**src/rtl/fetch_stage_pkg.sv**
```systemverilog
// Shared fetch/decode constants.
//
// Holds the next-PC selector and branch-compare encodings. The decoder drives
// npcMode/cmpMode with these values, and the fetch stage decodes them here.
// Also holds the reset PC default and small helpers for the PC datapath.
package fetch_stage_pkg;

  localparam int XLEN = 32;

  // Next-PC source select, which is 3 bits wide on the wire.
  // Codes 4..7 are reserved and behave like NPC_PC4.
  localparam logic [2:0] NPC_PC4    = 3'd0;
  localparam logic [2:0] NPC_BRANCH = 3'd1;
  localparam logic [2:0] NPC_JUMP   = 3'd2;  // j / jal
  localparam logic [2:0] NPC_JR     = 3'd3;

  // Branch condition select, which is 2 bits wide on the wire.
  localparam logic [1:0] CMP_EQ  = 2'd0;  // beq
  localparam logic [1:0] CMP_NE  = 2'd1;  // bne
  localparam logic [1:0] CMP_LEZ = 2'd2;  // blez
  localparam logic [1:0] CMP_GTZ = 2'd3;  // bgtz

  localparam logic [XLEN-1:0] DEFAULT_RESET_PC = 32'h0000_3000;

  // Word offset of a branch: sign-extend imm16, then shift left by two.
  function automatic logic [XLEN-1:0] branch_offset(input logic [15:0] imm16);
    return {{14{imm16[15]}}, imm16, 2'b00};
  endfunction

  // Target of j/jal: the 256 MB region comes from the PC of the jump itself.
  function automatic logic [XLEN-1:0] jump_target(input logic [XLEN-1:0] pc,
                                                  input logic [25:0]     instr_index);
    return {pc[31:28], instr_index, 2'b00};
  endfunction

endpackage

```
**src/rtl/fetch_stage_branch_cmp.sv**
```systemverilog
// Branch condition evaluator for the D-stage redirect decision.
//
// Ports:
//   rsVal   - forwarded rs operand
//   rtVal   - forwarded rt operand (used only by EQ and NE)
//   cmpMode - condition select (CMP_EQ / CMP_NE / CMP_LEZ / CMP_GTZ)
//   taken   - 1 when the selected condition holds
//
// All comparisons are signed 32-bit. LEZ and GTZ test rs against zero only.
module branch_cmp
  import fetch_stage_pkg::*;
(
  input  logic [XLEN-1:0] rsVal,
  input  logic [XLEN-1:0] rtVal,
  input  logic [1:0]      cmpMode,
  output logic            taken
);

  logic rs_is_zero;
  logic rs_is_neg;

  // Zero and sign flags are enough for both compares against zero.
  assign rs_is_zero = (rsVal == '0);
  assign rs_is_neg  = rsVal[XLEN-1];

  always_comb begin
    taken = 1'b0;
    case (cmpMode)
      CMP_EQ:  taken = (rsVal == rtVal);
      CMP_NE:  taken = (rsVal != rtVal);
      CMP_LEZ: taken = rs_is_neg || rs_is_zero;
      CMP_GTZ: taken = !rs_is_neg && !rs_is_zero;
      default: taken = 1'b0;
    endcase
  end

endmodule

```
**src/rtl/fetch_stage.sv**
```systemverilog
// Instruction fetch stage: the PC register and the next-PC selection.
//
// Ports:
//   clk, reset    - rising-edge clock and synchronous active-high reset
//   stall         - hazard hold; the PC keeps its value at this edge
//   instr_D       - instruction in D; bits [25:0] give the jump index
//   PC_D          - PC of the instruction in D
//   imm16_D       - branch offset decoded in D
//   npcMode       - next-PC source (NPC_* codes; 4..7 behave as PC+4)
//   cmpMode       - branch condition (CMP_* codes)
//   rsVal_D       - forwarded rs value, used for compares and jr
//   rtVal_D       - forwarded rt value, used for compares
//   i_inst_addr   - instruction memory address (equals PC_F)
//   i_inst_rdata  - instruction memory data, combinational from i_inst_addr
//   instr_F       - fetched instruction passed to the D register
//   PC_F          - current fetch PC passed to the D register
//   branch_taken  - the D-stage redirect decision for this cycle
//
// Control flow has one delay slot. The word fetched during a redirect is
// PC_D+4, and it moves into D unchanged. The redirect only changes which PC
// loads at the next edge. PC_F is the only state in this stage.
module fetch_stage
  import fetch_stage_pkg::*;
#(
  parameter logic [XLEN-1:0] RESET_PC = DEFAULT_RESET_PC
) (
  input  logic            clk,
  input  logic            reset,
  input  logic            stall,
  input  logic [XLEN-1:0] instr_D,
  input  logic [XLEN-1:0] PC_D,
  input  logic [15:0]     imm16_D,
  input  logic [2:0]      npcMode,
  input  logic [1:0]      cmpMode,
  input  logic [XLEN-1:0] rsVal_D,
  input  logic [XLEN-1:0] rtVal_D,
  output logic [XLEN-1:0] i_inst_addr,
  input  logic [XLEN-1:0] i_inst_rdata,
  output logic [XLEN-1:0] instr_F,
  output logic [XLEN-1:0] PC_F,
  output logic            branch_taken
);

  logic [XLEN-1:0] pc_q;
  logic [XLEN-1:0] pc_plus4;
  logic [XLEN-1:0] branch_target;
  logic [XLEN-1:0] npc;
  logic            cond_true;

  // The opcode field of instr_D is decoded elsewhere. Only the index is used here.
  logic unused_instr_opcode;
  assign unused_instr_opcode = ^instr_D[31:26];

  branch_cmp u_branch_cmp (
    .rsVal   (rsVal_D),
    .rtVal   (rtVal_D),
    .cmpMode (cmpMode),
    .taken   (cond_true)
  );

  // The fall-through path uses PC_F. The branch target is relative to the
  // branch in D. Both additions wrap naturally at 32 bits.
  assign pc_plus4      = pc_q + 32'd4;
  assign branch_target = PC_D + 32'd4 + branch_offset(imm16_D);

  always_comb begin
    npc          = pc_plus4;
    branch_taken = 1'b0;
    case (npcMode)
      NPC_BRANCH: begin
        branch_taken = cond_true;
        if (cond_true) npc = branch_target;
      end
      NPC_JUMP: begin
        branch_taken = 1'b1;
        npc          = jump_target(PC_D, instr_D[25:0]);
      end
      NPC_JR: begin
        // The target is used as-is. A misaligned rs is the program's problem.
        branch_taken = 1'b1;
        npc          = rsVal_D;
      end
      default: begin
        npc          = pc_plus4;
        branch_taken = 1'b0;
      end
    endcase
  end

  // Reset overrides both stall and any pending redirect. On a stall the
  // redirect is not remembered: D holds its instruction, so the same
  // decision is recomputed next cycle.
  always_ff @(posedge clk) begin
    if (reset) begin
      pc_q <= RESET_PC;
    end else if (!stall) begin
      pc_q <= npc;
    end
  end

  assign PC_F        = pc_q;
  assign i_inst_addr = pc_q;
  assign instr_F     = i_inst_rdata;

endmodule

```
**config.mk**
```make
export PLATFORM = ihp-sg13g2
export DESIGN_NAME = fetch_stage
export DESIGN_NICKNAME = d
export VERILOG_FILES = /design/src/rtl/fetch_stage_pkg.sv /design/src/rtl/fetch_stage_branch_cmp.sv /design/src/rtl/fetch_stage.sv
export SDC_FILE = /design/constraint.sdc
export NUM_CORES = 1
export LEC_CHECK = 0
export BUFFER_PORTS_ARGS = -buffer_cell sg13g2_buf_2
export CORE_UTILIZATION = 50
export CTS_CLUSTER_DIAMETER = 40
export CTS_CLUSTER_SIZE = 4
export DETAILED_ROUTE_END_ITERATION = 12
export GPL_TIMING_DRIVEN = 0
export PLACE_DENSITY = 0.9
export SLEW_MARGIN = 10
export SYNTH_ARGS = -nofsm -noshare
export SYNTH_HDL_FRONTEND = slang
export SYNTH_SLANG_ARGS = --single-unit
```
**constraint.sdc**
```tcl
create_clock -name clk -period 2.2 [get_ports clk]
set_input_delay 0.22 -clock clk [delete_from_list [all_inputs] [get_ports clk]]
set_output_delay 0.22 -clock clk [all_outputs]
set_load 0.005 [all_outputs]
```
==> flow_summary.ini, run 1 <==
[sta]
period_minus_slack_ps = 2107
relSlewSlack = 0.8726
rsz0062_at_grt = true
setup_viol = 0
fin_crit_sh = 0.9576
timing.hold.ws_ps = 237.6
finalSetupTns_ps = 0
drv_fanout = 0
worst_slew_pin_slew_ps = 319.4
drv_slew = 0
skew_ps = 15.23
max_freq_ghz = 0.4747
hold_viol_final = 0

[hold_path]
hold_end = PC_F[0]
hold_class = in2reg
worstHoldStart = PC_D[0]
holdPathStages = 3

[routing]
wl_per_cell_um = 29.38
vias = 6617
viasPerCell = 6.207
first_pass_iters = 7
drc = 0
drt_first_iter_violations = 631
routed_wl_um = 31320
ant_nets = 0

[finish]
stdcell_count = 1066
fin_area_um2 = 11680
fin_nets = 1252
diodes = 0
utilization = 0.6594
mostFrequentLayoutCell = buf_2
drive_gt1_frac = 0.2495
largest_reg_flops = 32
area_growth_syn_to_layout_pct = 29.45
final_cell_mix = buf_2 (234), buf_1 (134), xnor2_1 (69), o21ai_1 (63), nand2_1 (59)

[synth]
ys.flop_type = dfrbpq_1
syn-instance-count = 774
syn_avg_cell_area_um2 = 11.66
yosys-top-cells-area = dfrbpq_1 (17%), xnor2_1 (11%), buf_1 (8.6%)
synth_top_area_share = 0.1737
yosys.area.top_type = dfrbpq_1
synth_area_um2 = 9025
netlist-cell-type-count = 37
ys_warn_count = 1
synth-seq-area-share = 0.1737
ys_ff_latch = 32

[die]
io_pins = 281
dieArea_um2 = 28680
core_region_area_um2 = 17720
initial_utilization = 0.5094
die_w_um = 169.4
taps = 0
rows = 35
die_h_um = 169.4

[clock_tree]
tritoncts = done
holdBufCountCts = 0
clkSinkCount = 32
cts.path.max_buffers = 2
clkLatencyLatePin_ps = 240
root_buffer = buf_4
htreeDepth = 3
cts.clk_slew.worst_paths_ps = 40
cts_buffers = 9

[worst_setup_path]
worst_path_dominant_cell_family = simple AND/OR/NAND/NOR gates
reg2reg_depth = 11
reg2reg_to = PC_F[31]
cp_num_buf_inv = 1
path_depth = 11
critPathCaptureType = register
arrival_ps = 2210
crit_chain = nand3_1 -> buf_2 -> nor4_2 -> nand4_1 -> nor4_2 -> nand4_1 -> xnor2_1 -> nand3_1 -> nand3_1 -> nor4_2 -> nor2_1
worstSetupStartpointType = register
crit_required_ps = 2300
r2r_start = PC_F[2]
slowest_delay_ps = 260
rrSetupSlack_ps = 90
cp_max_fo = 7
critical_path_class = reg2reg
slowest_stage = dfrbpq_1

[global_routing]
track_usage = 0.1413
antenna_found_initial = 0
grt_max_degree = 9
grt_pass1_vias = 6370
grt_pass1_wl_um = 45040
grt_remaining_overflow = 0

[placed_design]
dp.cells = 1055
place.gp.congestion = 0.5803
dp_hpwl_um = 26970
dpl-instance-area_um2 = 11470
port-buffer-count = 221

[power]
cellLeakagePower_nw = 437.6
peakVddDrop_mv = 3.419
power_density_nw_per_um2 = 160.2

[status]
status = finished, final reports clean

[flow_run]
maxCapViolations = 0
## worst register-to-register path: stages (launching register included)
cell      delay (ps)
dfrbpq_1         260
nand3_1          110
buf_2            130
nor4_2           180
nand4_1          250
nor4_2           220
nand4_1          210
xnor2_1          170
nand3_1           80
nand3_1          100
nor4_2           200
nor2_1            70
## final cells by class
class                           count  area (µm²)
Tie cell                           32       232.2
Inverter                           44       239.5
Timing Repair Buffer              252        2237
Sequential cell                    32        1568
Clock buffer                        9       130.6
Fill cell                         977        6035
Multi-Input combinational cell    578        6374
Buffer                            119       901.8
## timing repair
item                                    CTS  global route
setup buffers                             0             2
resized for setup                         0            10
endpoints found under the setup margin    0            14
## logic make-up (layout without fill, tap and decap cells)
logic type                Yosys count  count (layout)  synth area share
xor gates and xnor gates           86              86            0.1383
muxes                              35              35           0.07117
and+or+nand+nor                   285             285            0.2907
AOI/OAI and AO/OA                 172             172            0.1988
buffers and inverters             163             424            0.1265
DFF                                32              32            0.1737
other                               1              32         0.0008042
## layer usage
| layer | wire length, µm | track usage | vias to the layer above |
|---|---|---|---|
| Metal5 | 284 | 0.001496 | - |
| Metal4 | 3555 | 0.02468 | 35 |
| Metal3 | 13330 | 0.2161 | 444 |
| Metal2 | 14150 | 0.3393 | 2921 |
| Metal1 | - | - | 3217 |
## stage by stage
stage | setup slack (ps) | power [mW]
finish | 93.22 | 1.872
global route | -7.555 | 1.957
CTS | 9.202 | 1.854
detailed placement | -218.7 | 1.557
global placement | -46.45 | 1.526
floorplan | 386.0 | 1.250
## synth_stat cells (22+ instances only)
cell and instances:
o21ai_1 63, mux2_1 31, nor2_1 47, nand2_1 59, xnor2_1 69, inv_1 44
nor3_1 26, dfrbpq_1 32, nor4_1 22, nand4_1 24, nand3_1 30, a21oi_1 54
buf_1 107, a221oi_1 28
## report_power, final
part	switching, mW	total (mW)	internal, mW
registers	0.0353	0.862	0.827
clock network	0.151	0.301	0.150
logic	0.379	0.709	0.330
## worst max path at each step
stage                     start        to
floorplan            imm16_D[0]  PC_F[26]
finish                  PC_F[2]  PC_F[31]
global route        rsVal_D[21]   PC_F[6]
detailed placement   rsVal_D[5]  PC_F[27]
CTS                  rsVal_D[5]  PC_F[27]
global placement     rsVal_D[5]  PC_F[19]
Power figures use the tool's default switching activity.
==> run 2: changes to the inputs <==
--- a/config.mk
+++ b/config.mk
@@ -12,6 +12,7 @@
 export DETAILED_ROUTE_END_ITERATION = 12
 export GPL_TIMING_DRIVEN = 0
 export PLACE_DENSITY = 0.9
+export SETUP_SLACK_MARGIN = 0.4
 export SLEW_MARGIN = 10
 export SYNTH_ARGS = -nofsm -noshare
 export SYNTH_HDL_FRONTEND = slang
==> run 2 against run 1 <==
Compared with the run above: worst setup slack got worse by 8.3 ps; largest power group unchanged; highest routed layer unchanged; total power rose by 6.2%; critical path depth rose by 8; sequential share of layout area fell by 1.1 points; global-route usage rose by 1.2 points; register-to-register slack barely moved; design area rose by 10%.
==> flow_summary.ini, run 2 (synthesis gave the netlist of run 1 again) <==
[routing]
vias = 7658
drc = 0
wl_per_cell_um = 31.95
wl_metal3_um = 14270
routed.top_layer = Metal5
dr_wl_metal4_um = 6122
drt_first_iter_violations = 1136
first_pass_iters = 6
ant_nets = 0
metal2_length_um = 15400
routed_wl_um = 36420
viasPerCell = 6.718

[worst_setup_path]
critical_path_class = reg2reg
slowest_delay_ps = 200
cp_common_cell = buf_1
worstSetupStartpointType = register
crit_required_ps = 2310
cp_max_fo = 4
worst_path_dominant_cell_family = buffers and inverters
arrival_ps = 2230
slowest_stage = dfrbpq_2
critPathCaptureType = register
crit_chain = nand3_1 -> nor4_2 -> buf_1 -> buf_1 -> buf_1 -> buf_1 -> buf_1 -> buf_1 -> buf_1 -> buf_1 -> buf_1 -> buf_1 -> buf_1 -> buf_1 -> buf_2 -> and2_1 -> xor2_1 -> a221oi_1 -> a21oi_1
cp_num_buf_inv = 13

[die]
core_region_area_um2 = 17720
initial_utilization = 0.5094
dieArea_um2 = 28680
die_h_um = 169.4
die_w_um = 169.4
io_pins = 281
rows = 35
taps = 0

[power]
p_switching_mw = 0.6224
clockPowerShare = 0.156
power_frac_comb = 0.411
internal_power_mw = 1.365
power_density_nw_per_um2 = 154.6
cellLeakagePower_nw = 406.5
total_power_mw = 1.988
pwr-share-seq = 0.433
p_sw_frac = 0.3131
peakVddDrop_mv = 2.517

[sta]
drv_fanout = 0
worst_slew_pin_slew_ps = 303.8
period_minus_slack_ps = 2115
fin_crit_sh = 0.9614
skew_ps = 17.43
setup_viol = 0
relSlewSlack = 0.8788
rsz0062_at_grt = true
hold_viol_final = 0
drv_slew = 0
max_freq_ghz = 0.4728
finalSetupTns_ps = 0

[finish]
area_growth_syn_to_layout_pct = 42.48
largest_reg_flops = 32
mostFrequentLayoutCell = buf_2
diodes = 0
multi_input_area_um2 = 6488
fin_nets = 1326
final_cell_mix = buf_2 (234), buf_1 (184), xnor2_1 (69), o21ai_1 (63), nand2_1 (56)
n_fill_cell = 814
seq_area_um2 = 1586
drive_gt1_frac = 0.2789

[clock_tree]
cts.path.max_buffers = 2
holdBufCountCts = 0
clkSinkCount = 32
cts.clk_slew.worst_paths_ps = 40
clkLatencyLatePin_ps = 240
root_buffer = buf_4
htreeDepth = 3
cts_buffers = 9
tritoncts = done

[placed_design]
place.gp.congestion = 0.5722
port-buffer-count = 221
dp_hpwl_um = 27000

[global_routing]
track_usage = 0.1537
grt_pass1_vias = 6718
antenna_found_initial = 0
grt_pass1_wl_um = 48830
grt_max_degree = 9
grt_remaining_overflow = 0

[hold_path]
hold_class = in2reg

[status]
status = finished, final reports clean

[flow_run]
maxCapViolations = 0
==> run 2: cell count changes in the layout (fill, tap and decap cells not counted), moves of 5 or more <==
cell      delta
buf_1       +50
buf_8       +16
dfrbpq_1    -10
dfrbpq_2    +10
buf_16       +6
nor4_1       -5
nor4_2       +5
==> run 2: worst reg2reg max path, stage by stage (launching register included) <==
cell      delay (ps)
dfrbpq_2         200
nand3_1          160
nor4_2           200
buf_1            120
buf_1             80
buf_1             90
buf_1             80
buf_1             70
buf_1             70
buf_1             80
buf_1             90
buf_1             80
buf_1             70
buf_1             70
buf_1             80
buf_2             80
and2_1            90
xor2_1            70
a221oi_1         140
a21oi_1           80
==> run 2: metal layers <==
layer   vias up  track usage
Metal1     3367            -
Metal2     3319       0.3756
Metal3      830       0.2271
Metal4      142      0.03248
Metal5        -    0.0001246
==> run 2: path summary, 6_finish.rpt <==
check           from        to  slack, ps  depth (start not counted)
max          PC_F[5]  PC_F[14]         80                         19
min          PC_D[1]   PC_F[1]        240                          3
max reg2reg  PC_F[5]  PC_F[14]         80                         19
min reg2reg  PC_F[1]   PC_F[1]        310                          2
==> run 2: repair_timing <==
action	4_1_cts	5_1_grt
pin swaps	35	59
resized for setup	48	47
setup buffers	47	29
setup endpoints to repair	31	29
==> run 2: area by class of cell <==
cell class	count	share of cell area
timing repair buffer	326	0.2469
tie	32	0.01806
inverter	44	0.01877
sequential	32	0.1233
clock buffer	9	0.01016
buffer	119	0.07817
multi-input combinational	578	0.5046
==> run 2: per-stage QoR <==
step,cells,instance area [µm²],worst slack [ps],hold WS [ps],util
5_1_grt,1140,12860,52.37,244.4,0.7258
3_5_place_dp,1055,11470,-185.0,306.5,0.6471
3_3_place_gp,1026,11250,-59.15,292.0,0.6352
6_report,1140,12860,84.89,239.8,0.7258
4_1_cts,1111,12230,323.1,227.1,0.6904
2_1_floorplan,805,9250,405.8,285.9,-
==> run 2: power groups by stage <==
stage          clock [mW]  sequential, mW  combinational (mW)
2_1_floorplan           0           0.860               0.389
3_3_place_gp            0           0.868               0.656
3_5_place_dp            0           0.870               0.687
4_1_cts             0.300           0.858               0.727
5_1_grt             0.335           0.864               0.867
6_report            0.310           0.862               0.816
==> run 3: changes to the inputs <==
--- a/config.mk
+++ b/config.mk
@@ -6,14 +6,15 @@
 export NUM_CORES = 1
 export LEC_CHECK = 0
 export BUFFER_PORTS_ARGS = -buffer_cell sg13g2_buf_2
-export CORE_UTILIZATION = 50
+export CORE_UTILIZATION = 51
 export CTS_CLUSTER_DIAMETER = 40
-export CTS_CLUSTER_SIZE = 4
+export CTS_CLUSTER_SIZE = 6
 export DETAILED_ROUTE_END_ITERATION = 12
 export GPL_TIMING_DRIVEN = 0
-export PLACE_DENSITY = 0.9
+export PLACE_DENSITY = 0.91
 export SETUP_SLACK_MARGIN = 0.4
 export SLEW_MARGIN = 10
 export SYNTH_ARGS = -nofsm -noshare
 export SYNTH_HDL_FRONTEND = slang
+export SYNTH_HIERARCHICAL = 1
 export SYNTH_SLANG_ARGS = --single-unit
==> run 3 against run 2 <==
Compared with the run above: the run now ends with negative setup slack unresolved; via count increased by 17%; cell count increased by 2.5%; clock power up 11%; critical endpoint is now PC_F[21].
==> flow_summary.ini, run 3 <==
[power]
total_power_mw = 2.258
peakVddDrop_mv = 2.679
cellLeakagePower_nw = 389.9
power_density_nw_per_um2 = 159.2

[routing]
ant_nets = 0
drt_first_iter_violations = 1325
viasPerCell = 7.664
routed_wl_um = 47190
vias = 8951
first_pass_iters = 8
drc = 0
wl_per_cell_um = 40.40

[worst_setup_path]
worstSetupStartpointType = input port
cp_max_fo = 6
rrSetupSlack_ps = -50
slowest_stage = a221oi_1
reg2reg_to = PC_F[24]
crit_required_ps = 2300
slowest_delay_ps = 260
critical_path_class = in2reg
arrival_ps = 2620
critPathCaptureType = register
worst_path_dominant_cell_family = compound AO/OA/AOI/OAI gates
cp_common_cell = buf_1
cp_num_buf_inv = 10
r2r_start = PC_F[2]
crit_chain = buf_2 -> nor4_2 -> nand4_1 -> o21ai_1 -> a21oi_1 -> a221oi_1 -> nand2_1 -> buf_1 -> buf_1 -> buf_1 -> buf_1 -> buf_1 -> buf_2 -> buf_2 -> nand2b_1 -> buf_8 -> buf_1 -> o21ai_1 -> a22oi_1 -> nor2_1
reg2reg_depth = 15

[finish]
diodes = 0
fin_nets = 1354
drive_gt1_frac = 0.2962
n_fill_cell = 570
area_growth_syn_to_layout_pct = 52.33
final_cell_mix = buf_2 (224), buf_1 (184), xnor2_1 (80)
largest_reg_flops = 32
mostFrequentLayoutCell = buf_2
seq_area_um2 = 1575
utilization = 0.7976
multi_input_area_um2 = 6906

[global_routing]
track_usage = 0.1777
grt_max_degree = 9
grt_remaining_overflow = 0
grt_pass1_vias = 7575
grt_pass1_wl_um = 57320
antenna_found_initial = 0

[placed_design]
port-buffer-count = 221
dp_hpwl_um = 25960
place_ws_ps = -448.8
place.gp.congestion = 0.5683

[sta]
relSlewSlack = 0.8277
rsz0062_at_grt = true
timing.hold.ws_ps = 236.7
skew_ps = 11.67
max_freq_ghz = 0.3972
hold_viol_final = 0
drv_slew = 0
period_minus_slack_ps = 2517
layout_setup_ws_ps = -317.5
drv_fanout = 0
worst_slew_pin_slew_ps = 431.9
setup_viol = 32
fin_crit_sh = 1.144

[clock_tree]
root_buffer = buf_4
tritoncts = done
cts.clk_slew.worst_paths_ps = 40
htreeDepth = 3
clkLatencyLatePin_ps = 240
cts.path.max_buffers = 2
holdBufCountCts = 0
cts_buffers = 9
clkSinkCount = 32

[die]
initial_utilization = 0.5236
rows = 35
taps = 0
core_region_area_um2 = 17780
io_pins = 281
dieArea_um2 = 28940
die_h_um = 170.1
die_w_um = 170.1

[synth]
syn_avg_cell_area_um2 = 11.95
synth_most_common_cell = buf_1
netlist-cell-type-count = 34
synth_top_area_share = 0.1684
synth_common_cells = buf_1 (104), xnor2_1 (80), nor2_1 (61)
yosys.area.top_type = dfrbpq_1
syn-instance-count = 779
yosys-top-cells-area = dfrbpq_1 (17%), xnor2_1 (12%), buf_1 (8.1%)
ys_ff_latch = 32
synth-seq-area-share = 0.1684
synth_area_um2 = 9310
ys_warn_count = 4
ys.flop_type = dfrbpq_1

[hold_path]
worstHoldStart = PC_D[22]
hold_end = PC_F[22]
hold_class = in2reg
holdPathStages = 3

[flow_run]
maxCapViolations = 0

[status]
status = finished, violations left
violations = negative setup slack
-- run 3: cell types whose count changed after synthesis, sizes merged, moves of 5 or more --
cell | previous run | this run
inv | 44 | 18
nor2 | 47 | 61
a22oi | 10 | 22
xnor2 | 69 | 80
a21o | 17 | 7
o21ai | 63 | 53
and3 | 14 | 6
nand2b | 14 | 21
nor2b | 6 | 13
nor3 | 27 | 21
a21oi | 54 | 49
mux2 | 35 | 40
-- run 3: area by class of cell --
class                      count  area share
buffer                       120     0.09020
clock buffer                   9    0.009212
sequential                    32      0.1111
timing repair buffer         349      0.2784
multi-input combinational    608      0.4869
inverter                      18    0.007804
tie                           32     0.01638
-- run 3: logic make-up after synthesis --
group           count (synthesis)  synth area share
xor+xnor                       96            0.1497
compound gates                158            0.1773
buf+inv                       138            0.1175
simple gates                  314            0.3078
flops                          32            0.1684
mux                            40           0.07855
other cells                     1         0.0007796
-- run 3: layer usage --
metal / GRT usage / wire (µm) / up-vias
Metal1: - / - / 3466
Metal2: 0.4287 / 17730 / 4000
Metal3: 0.2469 / 17980 / 1327
Metal4: 0.06228 / 10740 / 158
Metal5: 0.0004958 / 732 / -
-- run 3: what timing repair did --
item / 4_1_cts / 5_1_grt
setup endpoints to repair: 31 / 33
setup buffers: 80 / 19
pin swaps: 78 / 47
gates resized for setup: 106 / 60
-- run 3: how the worst max path moves through the flow --
stage / startpoint / endpoint / slack (ps) / cells past startpoint
2_1_floorplan: imm16_D[4] / PC_F[22] / 130 / 11
3_3_place_gp: rsVal_D[4] / PC_F[20] / -160 / 13
3_5_place_dp: rsVal_D[23] / PC_F[26] / -450 / 16
4_1_cts: rtVal_D[7] / PC_F[15] / 220 / 19
5_1_grt: rtVal_D[28] / PC_F[21] / -310 / 21
6_report: rsVal_D[3] / PC_F[21] / -320 / 20
-- run 3: power breakdown --
part | switching, mW | total (mW) | internal [mW]
clock network | 0.192 | 0.343 | 0.150
registers | 0.0412 | 0.868 | 0.827
logic | 0.540 | 1.05 | 0.507
total | 0.774 | 2.26 | 1.48
-- run 3: metrics by stage --
stage	area [µm²]	std cells	setup TNS (ps)
4_1_cts	13510	1149	0
6_report	14180	1168	-5252
3_5_place_dp	11800	1060	-8725
2_1_floorplan	9589	810	0
5_1_grt	14180	1168	-5179
3_3_place_gp	11590	1031	-2169
-- run 3: worst min-delay path, cell delays in order --
cell and delay (ps):
buf_2 80, nand4_1 40, nand3_1 80
